--- src/rtl/pmem_arbiter.sv ---
// pmem_arbiter
//   Shares the single line-wide physical memory port between the I-cache and
//   the D-cache. Level-held requests are granted one at a time, the command,
//   address and write data are latched and held until pmem_resp, and the
//   returned line is handed back with a one-cycle resp pulse to the winner.
//
//   Optional feature: define PMEM_ARB_ROUND_ROBIN_EN to alternate contested
//   grants using a last-grant register. Without it, the D-cache always wins
//   contested grants.
//
// Ports
//   clk, rst                      clock, asynchronous active-high reset
//   icache_read/address           I-cache line read request (held until resp)
//   icache_resp/rdata             I-cache completion pulse and returned line
//   dcache_read/write/address     D-cache line read / writeback request
//   dcache_wdata                  D-cache writeback line
//   dcache_resp/rdata             D-cache completion pulse and returned line
//   pmem_read/write/address/wdata registered memory command bus
//   pmem_resp/rdata               memory completion and read data
module pmem_arbiter #(
    parameter int ADDR_WIDTH = 16,
    parameter int LINE_WIDTH = 256
) (
    input  logic                  clk,
    input  logic                  rst,
    input  logic                  icache_read,
    input  logic [ADDR_WIDTH-1:0] icache_address,
    output logic                  icache_resp,
    output logic [LINE_WIDTH-1:0] icache_rdata,
    input  logic                  dcache_read,
    input  logic                  dcache_write,
    input  logic [ADDR_WIDTH-1:0] dcache_address,
    input  logic [LINE_WIDTH-1:0] dcache_wdata,
    output logic                  dcache_resp,
    output logic [LINE_WIDTH-1:0] dcache_rdata,
    output logic                  pmem_read,
    output logic                  pmem_write,
    output logic [ADDR_WIDTH-1:0] pmem_address,
    output logic [LINE_WIDTH-1:0] pmem_wdata,
    input  logic                  pmem_resp,
    input  logic [LINE_WIDTH-1:0] pmem_rdata
);

    typedef enum logic [1:0] {IDLE, BUSY, RESPOND} state_t;

    state_t                state, state_nx;
    logic                  winner_d;   // current transaction belongs to the D-cache
    logic [LINE_WIDTH-1:0] line_q;
    logic                  dcache_req;
    logic                  any_req;
    logic                  grant_d;

    assign dcache_req = dcache_read | dcache_write;
    assign any_req    = icache_read | dcache_req;

`ifdef PMEM_ARB_ROUND_ROBIN_EN
    logic last_d;   // last grant went to the D-cache

    // Contested: hand the grant to whoever did not win last time.
    always_comb begin
        grant_d = dcache_req;
        if (icache_read && dcache_req)
            grant_d = ~last_d;
    end

    always_ff @(posedge clk or posedge rst) begin
        if (rst)
            last_d <= 1'b0;
        else if (state == IDLE && any_req)
            last_d <= grant_d;
    end
`else
    // Fixed priority: any D-cache request beats the I-cache.
    assign grant_d = dcache_req;
`endif

    always_comb begin
        state_nx = state;
        case (state)
            IDLE:    if (any_req)   state_nx = BUSY;
            BUSY:    if (pmem_resp) state_nx = RESPOND;
            RESPOND:                state_nx = IDLE;
            default:                state_nx = IDLE;
        endcase
    end

    always_ff @(posedge clk or posedge rst) begin
        if (rst)
            state <= IDLE;
        else
            state <= state_nx;
    end

    // Command bus and line register. Requester inputs are only sampled at
    // the grant, so changes during BUSY never reach memory.
    always_ff @(posedge clk or posedge rst) begin
        if (rst) begin
            winner_d     <= 1'b0;
            pmem_read    <= 1'b0;
            pmem_write   <= 1'b0;
            pmem_address <= '0;
            pmem_wdata   <= '0;
            line_q       <= '0;
        end else begin
            case (state)
                IDLE: begin
                    if (any_req) begin
                        winner_d     <= grant_d;
                        pmem_address <= grant_d ? dcache_address : icache_address;
                        if (grant_d)
                            pmem_wdata <= dcache_wdata;
                        // read+write together is treated as a writeback
                        pmem_write   <= grant_d & dcache_write;
                        pmem_read    <= ~(grant_d & dcache_write);
                    end
                end
                BUSY: begin
                    if (pmem_resp) begin
                        line_q     <= pmem_rdata;
                        pmem_read  <= 1'b0;
                        pmem_write <= 1'b0;
                    end
                end
                default: ;
            endcase
        end
    end

    // Responses decode straight from state so reset clears them at once.
    assign icache_resp  = (state == RESPOND) & ~winner_d;
    assign dcache_resp  = (state == RESPOND) &  winner_d;
    assign icache_rdata = line_q;
    assign dcache_rdata = line_q;

endmodule

--- config.mk ---
export PLATFORM = ihp-sg13g2
export DESIGN_NAME = pmem_arbiter
export DESIGN_NICKNAME = d
export VERILOG_FILES = /design/src/rtl/pmem_arbiter.sv
export SDC_FILE = /design/constraint.sdc
export NUM_CORES = 1
export LEC_CHECK = 0
export BUFFER_PORTS_ARGS = -buffer_cell sg13g2_buf_2
export CORE_AREA = 20 20 435 438
export DETAILED_ROUTE_END_ITERATION = 6
export DIE_AREA = 0 0 455 458
export PLACE_DENSITY = 0.46
export SYNTH_ARGS = -nofsm -noshare
export SYNTH_HDL_FRONTEND = slang
export SYNTH_SLANG_ARGS = --single-unit
--- constraint.sdc ---
create_clock -name clk -period 9.85 [get_ports clk]
set_input_delay 0.4925 -clock clk [delete_from_list [all_inputs] [get_ports clk]]
set_output_delay 0.4925 -clock clk [all_outputs]
set_load 0.02 [all_outputs]
==> results of run 1 <==
[how the worst max path moves through the flow]
stage,to
5_1_grt,dcache_rdata[122]
3_3_place_gp,dcache_rdata[25]
4_1_cts,dcache_rdata[122]
3_5_place_dp,dcache_rdata[127]
2_1_floorplan,dcache_rdata[0]
6_report,dcache_rdata[122]
[power by group through the flow]
stage          combinational, W  sequential [W]  clock [W]
4_1_cts                 0.00375         0.00504    0.00216
2_1_floorplan           0.00177         0.00552          0
6_report                0.00370         0.00502    0.00214
5_1_grt                 0.00390         0.00513    0.00225
3_3_place_gp            0.00375         0.00504          0
3_5_place_dp            0.00375         0.00505          0
[area by class of cell]
| type | count | area (µm²) | share of cell area [%] |
|---|---|---|---|
| flip-flops and latches | 533 | 26110 | 48.36 |
| repair buffers | 1510 | 13380 | 24.79 |
| multi-input cells | 559 | 10030 | 18.57 |
| clock buffers | 98 | 4424 | 8.192 |
| inverters | 5 | 27.22 | 0.05040 |
| diodes | 4 | 21.77 | 0.04032 |
[per-stage QoR]
step	util (%)	instances	hold WS (ns)	power [W]
floorplan	-	1415	0.3044	0.007291
global placement	29.00	2607	0.3083	0.008797
detailed placement	29.00	2607	0.3085	0.008795
CTS	31.59	2705	0.1703	0.01095
global route	31.59	2705	0.1539	0.01127
finish	31.60	2709	0.3132	0.01086
[layer usage]
metal,up-vias,wire [µm]
Metal5,-,101
Metal4,14,1763
Metal3,149,73310
Metal2,7684,82620
Metal1,7659,-
[kinds of logic (layout without fill, tap and decap cells)]
logic type             after synthesis  count (layout)  synth area share [%]
other                                0               4                     0
buffers and inverters              323            1613                 8.980
multiplexers                       546             546                 24.95
flip-flops                         533             533                 65.77
AO/OA/AOI/OAI                        3               3               0.06855
AND/OR/NAND/NOR                     10              10                0.2331
[synth_stat cells, types with 2 or more instances]
| cell type | number |
|---|---|
| mux2_1 | 546 |
| buf_2 | 18 |
| nor3_1 | 2 |
| buf_8 | 5 |
| dfrbpq_1 | 533 |
| and2_1 | 2 |
| inv_1 | 5 |
| o21ai_1 | 2 |
| or2_1 | 2 |
| buf_4 | 12 |
| buf_1 | 256 |
| buf_16 | 27 |
[worst max-delay path, delay by kind of cell]
kind | cells | cell delay [ns]
AND/OR/NAND/NOR | 1 | 0.11
multiplexers | 1 | 0.20
buffers and inverters | 9 | 1.87
[placed cells by master, fill, tap and decap left out, drive strengths merged]
cell	n
buf	1608
mux2	546
dfrbpq	533
inv	5
antennanp	4
and2	3
or2	2
o21ai	2
nor3	2
nand3b	1
nand2	1
nor2	1
a21oi	1
[sequential cells by signal, summed over array words and instances, names as in the netlist]
name          cells
dcache_rdata    256
winner_d          1
pmem_wdata      256
pmem_address     16
state             2
pmem_write        1
pmem_read         1
==> reports/qor_table.md, run 1 <==
| Item | This run |
| --- | --- |
| Result of the run | finished with violations |
| Number of levels in the clock H-tree | 4 |
| Combinational power share | 34.0% |
| Clock network latency to the later pin of the worst-skew pair | 0.34 ns |
| Final number of hold-violating endpoints | 0 |
| Fraction of layout cells with a size suffix above 1 | 53.09% |
| Maximum number of pins on one net before global-route repair | 17 |
| Min-delay worst type | flip-flop to flip-flop |
| Hold buffers post-CTS | 0 |
| Final net count | 3243 |
| Antenna violations before repair | 12 |
| Period utilisation layout | 25.20% |
| Clk slew on worst S/H paths | 0.02 ns |
| Final antenna-violating net count | 0 |
| Via count of the first global-routing pass | 17680 |
| Setup violation total in the final timing report | 0 |
| N_taps | 0 |
| Syn nets | 1965 |
| Vias/cell | 5.724 |
| Prevailing post-synth register cell | dfrbpq_1 |
| Number of cell instances on the worst register-to-register path | 10 |
| Cell count after synthesis | 1415 |
| Die Width | 455 µm |
| Detailed Routing Iterations Pass 1 | 4 |
| Share of Yosys cell area claimed by the top area cell type | 65.77% |
| Detailed-placement wirelength estimate | 139000 µm |
| Cells on Worst Hold Path | 1 |
| Crit path required time | 10.07 ns |
| Element type at the critical path end | flip-flop |
| Internal power | 0.007528 W |
| Metal4 layer usage reported by global route | 0.005991% |
| Startpoint of the worst-slack reg-to-reg timing path | state[0] |
| Number of flip-flops and latches in the synthesized netlist | 533 |
| Overall track demand over capacity in global routing | 9.352% |
| Fraction of power consumed by the clock network | 19.7% |
| Post-placement worst setup slack | 6.955 ns |
| Die area | 208400 µm² |
| Metal2 usage in global routing | 22.05% |
| Standard-cell rows | 109 |
| Switching Share | 30.61% |
| Largest stage delay on the critical path | 0.25 ns |
| Top cells by area in the synthesized netlist | dfrbpq_1 (66%), mux2_1 (25%), buf_1 (4.7%), buf_16 (3.1%), buf_4 (0.44%) |
| R2R setup slack | 7.39 ns |
| Quantity of I/O buffers inserted on ports | 1337 |
| Achievable frequency | 402.8 MHz |
| Switching power | 0.003325 W |
| Clock tree from TritonCTS | done |
| DP Area | 49550 µm² |
| Worst-Margin Slew | 0.3784 ns |
| Number of violations of the max-capacitance limit | 0 |
| Sequential share of power | 46.2% |
| Setup repair after global routing missed its margin | no |
| Area Overhead vs Synth | 36.00% |
| Final Routed Wirelength | 157800 µm |
| Ordered list of cells on the worst path | buf_2, nand3b_1, buf_1, buf_1, buf_1, buf_1, buf_1, buf_1, buf_1, buf_1, mux2_1 |
| Wire length of the first global-routing pass | 201200 µm |
| Number of filler instances in the final layout | 10930 |
| Cell with the most instances on the worst path | buf_1 |
| Area of all placed cells without fillers | 53990 µm² |
| Slowest cell on the critical path | buf_1 |
| Largest fanout on the critical path | 8 |
| Final setup margin | 7.368 ns |
| Launch point of the critical path | pmem_resp |
| # IOs | 1338 |
| Power Density | 201.1 nW/µm² |
| Critical path start-end classification | input port to flip-flop |
| Busiest metal layer after global routing | Metal2 |
| End of the worst hold path | pmem_wdata[95] |
| Unique cell type count in the Yosys netlist | 17 |
| Mean cell area of the mapped netlist | 28.06 µm² |
| Number of DRC violations after detailed routing | 0 |
| Total clock buffers created by CTS | 84 |
| Maximum buffer depth of the clock tree | 3 |
| Number of max-fanout violations in the final report | 1 |
| Yosys warns | 1 |
| Sink count of the clock tree | 533 |
| Violations in the final reports | fanout limit |
| Die height | 458 µm |
| Leakage power total | 7751 nW |
| Overflow after GRT | 0 |
| Setup total negative slack | 0 ns |
| Quantity of gates resized following cts | 0 |
| Drt initial violations | 556 |
| Placer Congestion | 0.6679 |
| Post-synth design cell area | 39700 µm² |
| Core box area | 170900 µm² |
| Proportion of synthesized chip area in sequential cells | 65.77% |
| Via total after detailed routing | 15510 |
| Final Critical Period | 2.482 ns |
| Worst clock skew on the final layout | 0.01895 ns |
| Highest ir drop seen on vdd | 2931 µV |
| Average wire per standard cell | 58.25 µm |
| Post-CTS setup buffer count | 0 |
| Effective utilization at floorplan | 23.24% |
| Startpoint of the lowest-slack hold path | pmem_wdata[95] |
| Number of max-slew violations in the final report | 0 |
| Signal arrival time at the worst endpoint | 2.70 ns |
| Critical register-to-register path endpoint | dcache_rdata[122] |
| Normalized max-slew margin | 84.91% |
| Library cell with the largest summed area after synthesis | dfrbpq_1 |
| Root buffer cell | buf_16 |
| Metal3 Resource Use GR | 15.92% |
| Setup crit start kind | input port |
(Power assumes the default switching activity.)
==> run 2: changes to the inputs <==
clock period = 2.1 ns   (was 9.85 ns; I/O delays follow)
==> run 2 against run 1 <==
The run still ends with fanout limit unresolved. Wire length rose by 2.1%. Cell count rose by 21%. First-iteration DRC count rose by 17%. Sequential power rose to 4.7 times the previous value. Sequential cell count did not move. Clock skew rose by 0.0042 ns. Sequential share of layout area fell by 7.1 points. Count of clock-buffer cells in the layout fell by 1. Clock power rose to 4.7 times the previous value. Largest cell class unchanged. Critical path type unchanged.
==> reports/qor_table.md, run 2 (synthesis results as in run 1) <==
| Item | This run | Change |
| --- | --- | --- |
| Result of the run | finished with violations |  |
| Violations in the final reports | fanout limit |  |
| Overall track demand over capacity in global routing | 9.575% | +0.22 points |
| CP bufs+invs | 4 | -5 |
| Clk slew on worst S/H paths | 0.03 ns | about the same |
| Post-CTS setup buffer count | 0 | unchanged |
| Final Critical Period | 1.528 ns |  |
| Inserted Diodes | 0 | -4 |
| Most common library cell in the layout ignoring fill and taps | buf_2 |  |
| Commonest non-fill, non-tap cells in the layout | buf_2 (1353), dlygate4sd3_1 (547), mux2_1 (546) |  |
| Normalized max-slew margin | 84.95% | about the same |
| Antenna violations before repair | 12 | unchanged |
| Maximum buffer depth of the clock tree | 3 | unchanged |
| Fraction of layout cells with a size suffix above 1 | 44.66% | -8.4 points |
| Number of DRC violations after detailed routing | 0 | unchanged |
| Quantity of gates resized following cts | 0 | unchanged |
| Finished Core Util | 37.05% | +5.5 points |
| Die area | 208400 µm² | unchanged |
| Standard-cell rows | 109 | unchanged |
| Via total after detailed routing | 17860 | +15% |
| Final antenna-violating net count | 0 | unchanged |
| Number of max-fanout violations in the final report | 1 | unchanged |
| Maximum number of pins on one net before global-route repair | 17 | unchanged |
| Final Routed Wirelength | 161100 µm | +2.1% |
| Slowest cell on the critical path | dlygate4sd3_1 |  |
| Critical path start-end classification | input port to flip-flop |  |
| Detailed Routing Iterations Pass 1 | 4 | unchanged |
| Number of violations of the max-capacitance limit | 0 | unchanged |
| Final net count | 3817 | +18% |
| Placer Congestion | 0.6709 | +0.45% |
| R2R setup slack | 0.65 ns | -6.74 ns |
| Core box area | 170900 µm² | unchanged |
| Largest delay share family, worst path | buffers and inverters |  |
| Drt initial violations | 651 | +17% |
| Clock tree from TritonCTS | done |  |
| Average wire per standard cell | 49.11 µm | -16% |
| Element type at the critical path end | flip-flop |  |
| Quantity of I/O buffers inserted on ports | 1337 | unchanged |
| Via count of the first global-routing pass | 19930 | +13% |
| Min Hold Slack | 0.2183 ns | -0.09496 ns |
| Setup total negative slack | 0 ns | unchanged |
| Number of cell instances on the worst register-to-register path | 7 | -3 |
| Min-delay worst type | input port to asynchronous set/reset pin |  |
| Number of levels in the clock H-tree | 4 | unchanged |
| Startpoint of the worst-slack reg-to-reg timing path | state[0] |  |
| Number of max-slew violations in the final report | 0 | unchanged |
| Wire length of the first global-routing pass | 211100 µm | +4.9% |
| Die Width | 455 µm | unchanged |
| Area Overhead vs Synth | 59.47% |  |
| Setup crit start kind | input port |  |
| Power Density | 816.6 nW/µm² | +310% |
| Critical register-to-register path endpoint | pmem_wdata[202] |  |
| Detailed-placement wirelength estimate | 137700 µm | -0.91% |
| Clock network latency to the later pin of the worst-skew pair | 0.36 ns | +0.02 ns |
| Worst clock skew on the final layout | 0.02310 ns | +0.004155 ns |
| Effective utilization at floorplan | 23.24% | unchanged |
| # IOs | 1338 | unchanged |
| Total clock buffers created by CTS | 84 | unchanged |
| Leakage power total | 7373 nW | -4.9% |
| Highest ir drop seen on vdd | 12800 µV | +340% |
| Largest stage delay on the critical path | 0.40 ns | +0.15 ns |
| N_taps | 0 | unchanged |
| Ordered list of cells on the worst path | dlygate4sd3_1, buf_2, or2_1, buf_1, mux2_1, dlygate4sd3_1, mux2_1 |  |
| Number of filler instances in the final layout | 10300 | -5.8% |
| Sink count of the clock tree | 533 | unchanged |
| Setup repair after global routing missed its margin | no |  |
| Final number of hold-violating endpoints | 0 | unchanged |
| Die height | 458 µm | unchanged |
| Setup violation total in the final timing report | 0 | unchanged |
| Signal arrival time at the worst endpoint | 1.76 ns | -0.94 ns |
| Achievable frequency | 654.6 MHz |  |
| Overflow after GRT | 0 | unchanged |
| Vias/cell | 5.445 | -4.9% |
| Period utilisation layout | 72.75% |  |
| Root buffer cell | buf_16 |  |
| Largest fanout on the critical path | 8 | unchanged |
| Crit path required time | 2.33 ns | -7.74 ns |
| Worst-Margin Slew | 0.3773 ns | -0.001145 ns |
run 2: cell types whose count changed in the layout (fill, tap and decap cells not counted), moves of 4 or more:
cell           before   now
antennanp           4     0
dlygate4sd3_1       0   547
buf_8               1     7
buf_2            1337  1353
buf_4               0     4
run 2: how the worst max path moves through the flow:
| stage | end | cells past startpoint | start |
|---|---|---|---|
| 2_1_floorplan | dcache_rdata[0] | 1 | rst |
| 3_3_place_gp | pmem_wdata[34] | 7 | dcache_write |
| 3_5_place_dp | pmem_wdata[33] | 7 | dcache_write |
| 4_1_cts | pmem_wdata[123] | 6 | state[0] |
| 5_1_grt | pmem_wdata[123] | 6 | state[0] |
| 6_report | pmem_address[3] | 7 | dcache_write |
run 2: layer usage:
layer   wire length, µm  up-vias  track usage [%]
Metal2            84590     8757            22.64
Metal3            74200      264            16.11
Metal4             2121       22           0.1757
Metal5              165        -                0
Metal1                -     8816                -
run 2: metrics by stage:
stage | worst slack (ns) | instance area, µm² | power, W | instances
finish | 0.5722 | 63310 | 0.05170 | 3280
CTS | 0.6124 | 63220 | 0.05204 | 3274
global placement | 0.6049 | 49970 | 0.04121 | 2634
global route | 0.4519 | 63310 | 0.05371 | 3280
floorplan | 0.6175 | 39720 | 0.03366 | 1415
detailed placement | 0.5521 | 49970 | 0.04125 | 2634
run 2: cell type report:
type	instances	area, µm²	area share [%]
Clock buffer	97	4400	6.949
Multi-Input combinational cell	559	10030	15.84
Inverter	5	39.92	0.06305
Sequential cell	533	26110	41.24
Clock inverter	2	12.70	0.02006
Timing Repair Buffer	2084	22720	35.89
run 2: timing repair:
item                       in CTS  in global routing
setup endpoints to repair       0                  0
hold endpoints to repair      530                  4
hold buffers                  541                  6
run 2: report_power, final:
part | switching, W | internal, W
registers | 0.00274 | 0.0208
logic | 0.00968 | 0.00850
clock network | 0.00329 | 0.00670
run 2: worst reg2reg max path: stages, from the launching register on:
cell	delay (ns)
dfrbpq_1	0.20
nor2_1	0.13
and2_2	0.18
buf_16	0.11
buf_8	0.10
buf_1	0.14
buf_1	0.24
mux2_1	0.22
==> run 3: changes to the inputs <==
clock period = 1.4 ns   (was 2.1 ns; I/O delays follow)
==> run 3 against run 2 <==
The run still ends with fanout limit unresolved. Combinational power up 53%. Via count up 1.5%. Hold slack worse by 0.12 ns. Critical path depth unchanged. Sequential share of layout area down 0.30 points. Final area up 0.73%. Core utilization up 0.27 points. Sequential cell count unchanged. Worst setup slack worse by 0.43 ns. First-iteration DRC count up 14%. Sequential power up 50%. Critical path type is now flip-flop to flip-flop. Largest cell class unchanged.
==> reports/qor_table.md, run 3 (synthesis results as in run 1) <==
| Item | This run | Change |
| --- | --- | --- |
| Area used by multi-input combinational logic | 10030 µm² | unchanged |
| Vias/cell | 5.492 | +0.87% |
| Cell with the most instances on the worst path | buf_2 |  |
| Worst clock skew on the final layout | 0.007112 ns | -0.01599 ns |
| Standard-cell rows | 109 | unchanged |
| Antenna violations before repair | 17 | +5 |
| Area taken by flip-flops and latches | 26110 µm² | unchanged |
| CP bufs+invs | 5 | +1 |
| Clock tree from TritonCTS | done |  |
| Highest ir drop seen on vdd | 15580 µV | +22% |
| Achievable frequency | 792.9 MHz |  |
| Internal power | 0.05431 W | +51% |
| Overall track demand over capacity in global routing | 9.802% | +0.23 points |
| Largest delay share family, worst path | buffers and inverters |  |
| Normalized max-slew margin | 88.07% | +3.1 points |
| Wire length of the first global-routing pass | 215500 µm | +2.1% |
| Root buffer cell | buf_16 |  |
| Area Overhead vs Synth | 60.63% |  |
| Switching Share | 30.58% | +0.21 points |
| Detailed Routing Iterations Pass 1 | 5 | +1 |
| Number of violations of the max-capacitance limit | 0 | unchanged |
| Die height | 458 µm | unchanged |
| Result of the run | finished with violations |  |
| Clk slew on worst S/H paths | 0.03 ns | about the same |
| Signal arrival time at the worst endpoint | 1.48 ns | -0.28 ns |
| # IOs | 1338 | unchanged |
| Clock network latency to the later pin of the worst-skew pair | 0.34 ns | -0.02 ns |
| N_taps | 0 | unchanged |
| Final number of hold-violating endpoints | 0 | unchanged |
| Number of filler instances in the final layout | 10280 | -0.22% |
| Power Density | 1227 nW/µm² | +50% |
| Number of DRC violations after detailed routing | 0 | unchanged |
| # placed instances | 2653 | +0.72% |
| Maximum number of pins on one net before global-route repair | 17 | unchanged |
| Switching power | 0.02393 W | +52% |
| Leakage power total | 7356 nW | -0.23% |
| Largest stage delay on the critical path | 0.18 ns | -0.22 ns |
| Number of max-fanout violations in the final report | 1 | unchanged |
| Combinational power share | 35.6% | +0.4 points |
| Final net count | 3838 | +0.55% |
| Commonest non-fill, non-tap cells in the layout | buf_2 (1381), dlygate4sd3_1 (547), mux2_1 (546) |  |
| Effective utilization at floorplan | 23.24% | unchanged |
| Overflow after GRT | 0 | unchanged |
| Core box area | 170900 µm² | unchanged |
| Period utilisation layout | 90.09% |  |
| Final Routed Wirelength | 164700 µm | +2.3% |
| Critical path start-end classification | flip-flop to flip-flop |  |
| Maximum buffer depth of the clock tree | 3 | unchanged |
| Average wire per standard cell | 49.90 µm | +1.6% |
| Sink count of the clock tree | 533 | unchanged |
| Number of max-slew violations in the final report | 0 | unchanged |
| Number of levels in the clock H-tree | 4 | unchanged |
| Setup violation total in the final timing report | 0 | unchanged |
| Worst-Margin Slew | 0.2992 ns | -0.07810 ns |
| Final antenna-violating net count | 0 | unchanged |
| Quantity of I/O buffers inserted on ports | 1337 | unchanged |
| Placer Congestion | 0.6611 | -1.5% |
| Detailed-placement wirelength estimate | 140200 µm | +1.8% |
| Most common library cell in the layout ignoring fill and taps | buf_2 |  |
| Setup crit start kind | flip-flop |  |
| Drt initial violations | 741 | +14% |
| Element type at the critical path end | flip-flop |  |
| Setup repair after global routing missed its margin | no |  |
| Via count of the first global-routing pass | 20230 | +1.5% |
| Largest fanout on the critical path | 8 | unchanged |
| Min-delay worst type | input port to asynchronous set/reset pin |  |
| Die Width | 455 µm | unchanged |
| Overall power | 0.07825 W | +51% |
| Slowest cell on the critical path | dfrbpq_1 |  |
| Count of placed standard cells in the final layout, fillers left out | 3301 | +0.64% |
| Final Critical Period | 1.261 ns |  |
| Violations in the final reports | fanout limit |  |
| Fraction of power consumed by the clock network | 19.2% | about the same |
| Die area | 208400 µm² | unchanged |
| Total clock buffers created by CTS | 84 | unchanged |
| Crit path required time | 1.62 ns | -0.71 ns |
| Via total after detailed routing | 18130 | +1.5% |
| Ordered list of cells on the worst path | buf_1, nand3b_1, buf_8, buf_2, buf_4, buf_2, mux2_1 |  |
| Fraction of layout cells with a size suffix above 1 | 45.88% | +1.2 points |
| Sequential share of power | 45.1% | -0.4 points |
[run 3: layout make-up]
class / count / area share, %
timing repair buffer: 2105 / 36.30
sequential: 533 / 40.94
antenna: 1 / 0.008535
clock buffer: 98 / 6.936
inverter: 5 / 0.08820
multi-input combinational: 559 / 15.72
[run 3: routing by layer]
metal	share of wire, %	vias up	track usage [%]	wire length (µm)
Metal5	0.14	-	0	237
Metal4	1.7	28	0.2676	2766
Metal3	46	321	16.28	75080
Metal2	53	8919	23.36	86630
Metal1	-	8862	-	-
[run 3: final timing paths]
kind,cells past startpoint,endpoint,start,slack [ns]
min reg2reg,1,pmem_wdata[173],pmem_wdata[173],0.32
min in group clk,3,dcache_rdata[103],pmem_rdata[103],0.28
max in group asynchronous,5,pmem_wdata[46],rst,0.69
min,3,pmem_wdata[78],rst,0.09
max reg2reg,7,dcache_rdata[237],state[0],0.14
max,7,dcache_rdata[237],state[0],0.14
[run 3: power by group through the flow]
stage | clock network, W | registers, W | logic, W
floorplan | 0 | 0.0380 | 0.0125
global placement | 0 | 0.0354 | 0.0269
detailed placement | 0 | 0.0354 | 0.0269
CTS | 0.0152 | 0.0354 | 0.0281
global route | 0.0158 | 0.0361 | 0.0293
finish | 0.0151 | 0.0353 | 0.0279
[run 3: what timing repair did]
| action | 4_1_cts | 5_1_grt |
|---|---|---|
| endpoints found under the hold margin | 531 | 0 |
| hold buffers | 547 | 0 |
| setup buffers | 2 | 1 |
| setup endpoints to repair | 14 | 67 |
| pin swaps | 1 | 1 |
| gates resized for setup | 4 | 1 |
[run 3: through the flow]
stage / hold WS (ns) / instance area [µm²] / setup WS, ns / util [%] / TNS [ns]
4_1_cts: 0.007946 / 63740 / 0.02988 / 37.30 / 0
3_5_place_dp: 0.2363 / 50360 / -0.2625 / 29.47 / -2.572
5_1_grt: 0.01413 / 63770 / 0.002850 / 37.32 / 0
2_1_floorplan: 0.1511 / 39730 / 0.4405 / - / 0
3_3_place_gp: 0.2489 / 50310 / 0.08124 / 29.44 / 0
6_report: 0.09419 / 63770 / 0.1388 / 37.32 / 0
[run 3: worst min-delay path: cells and delay by family]
kind	cells	cell delay, ns
buffers and inverters	3	0.26
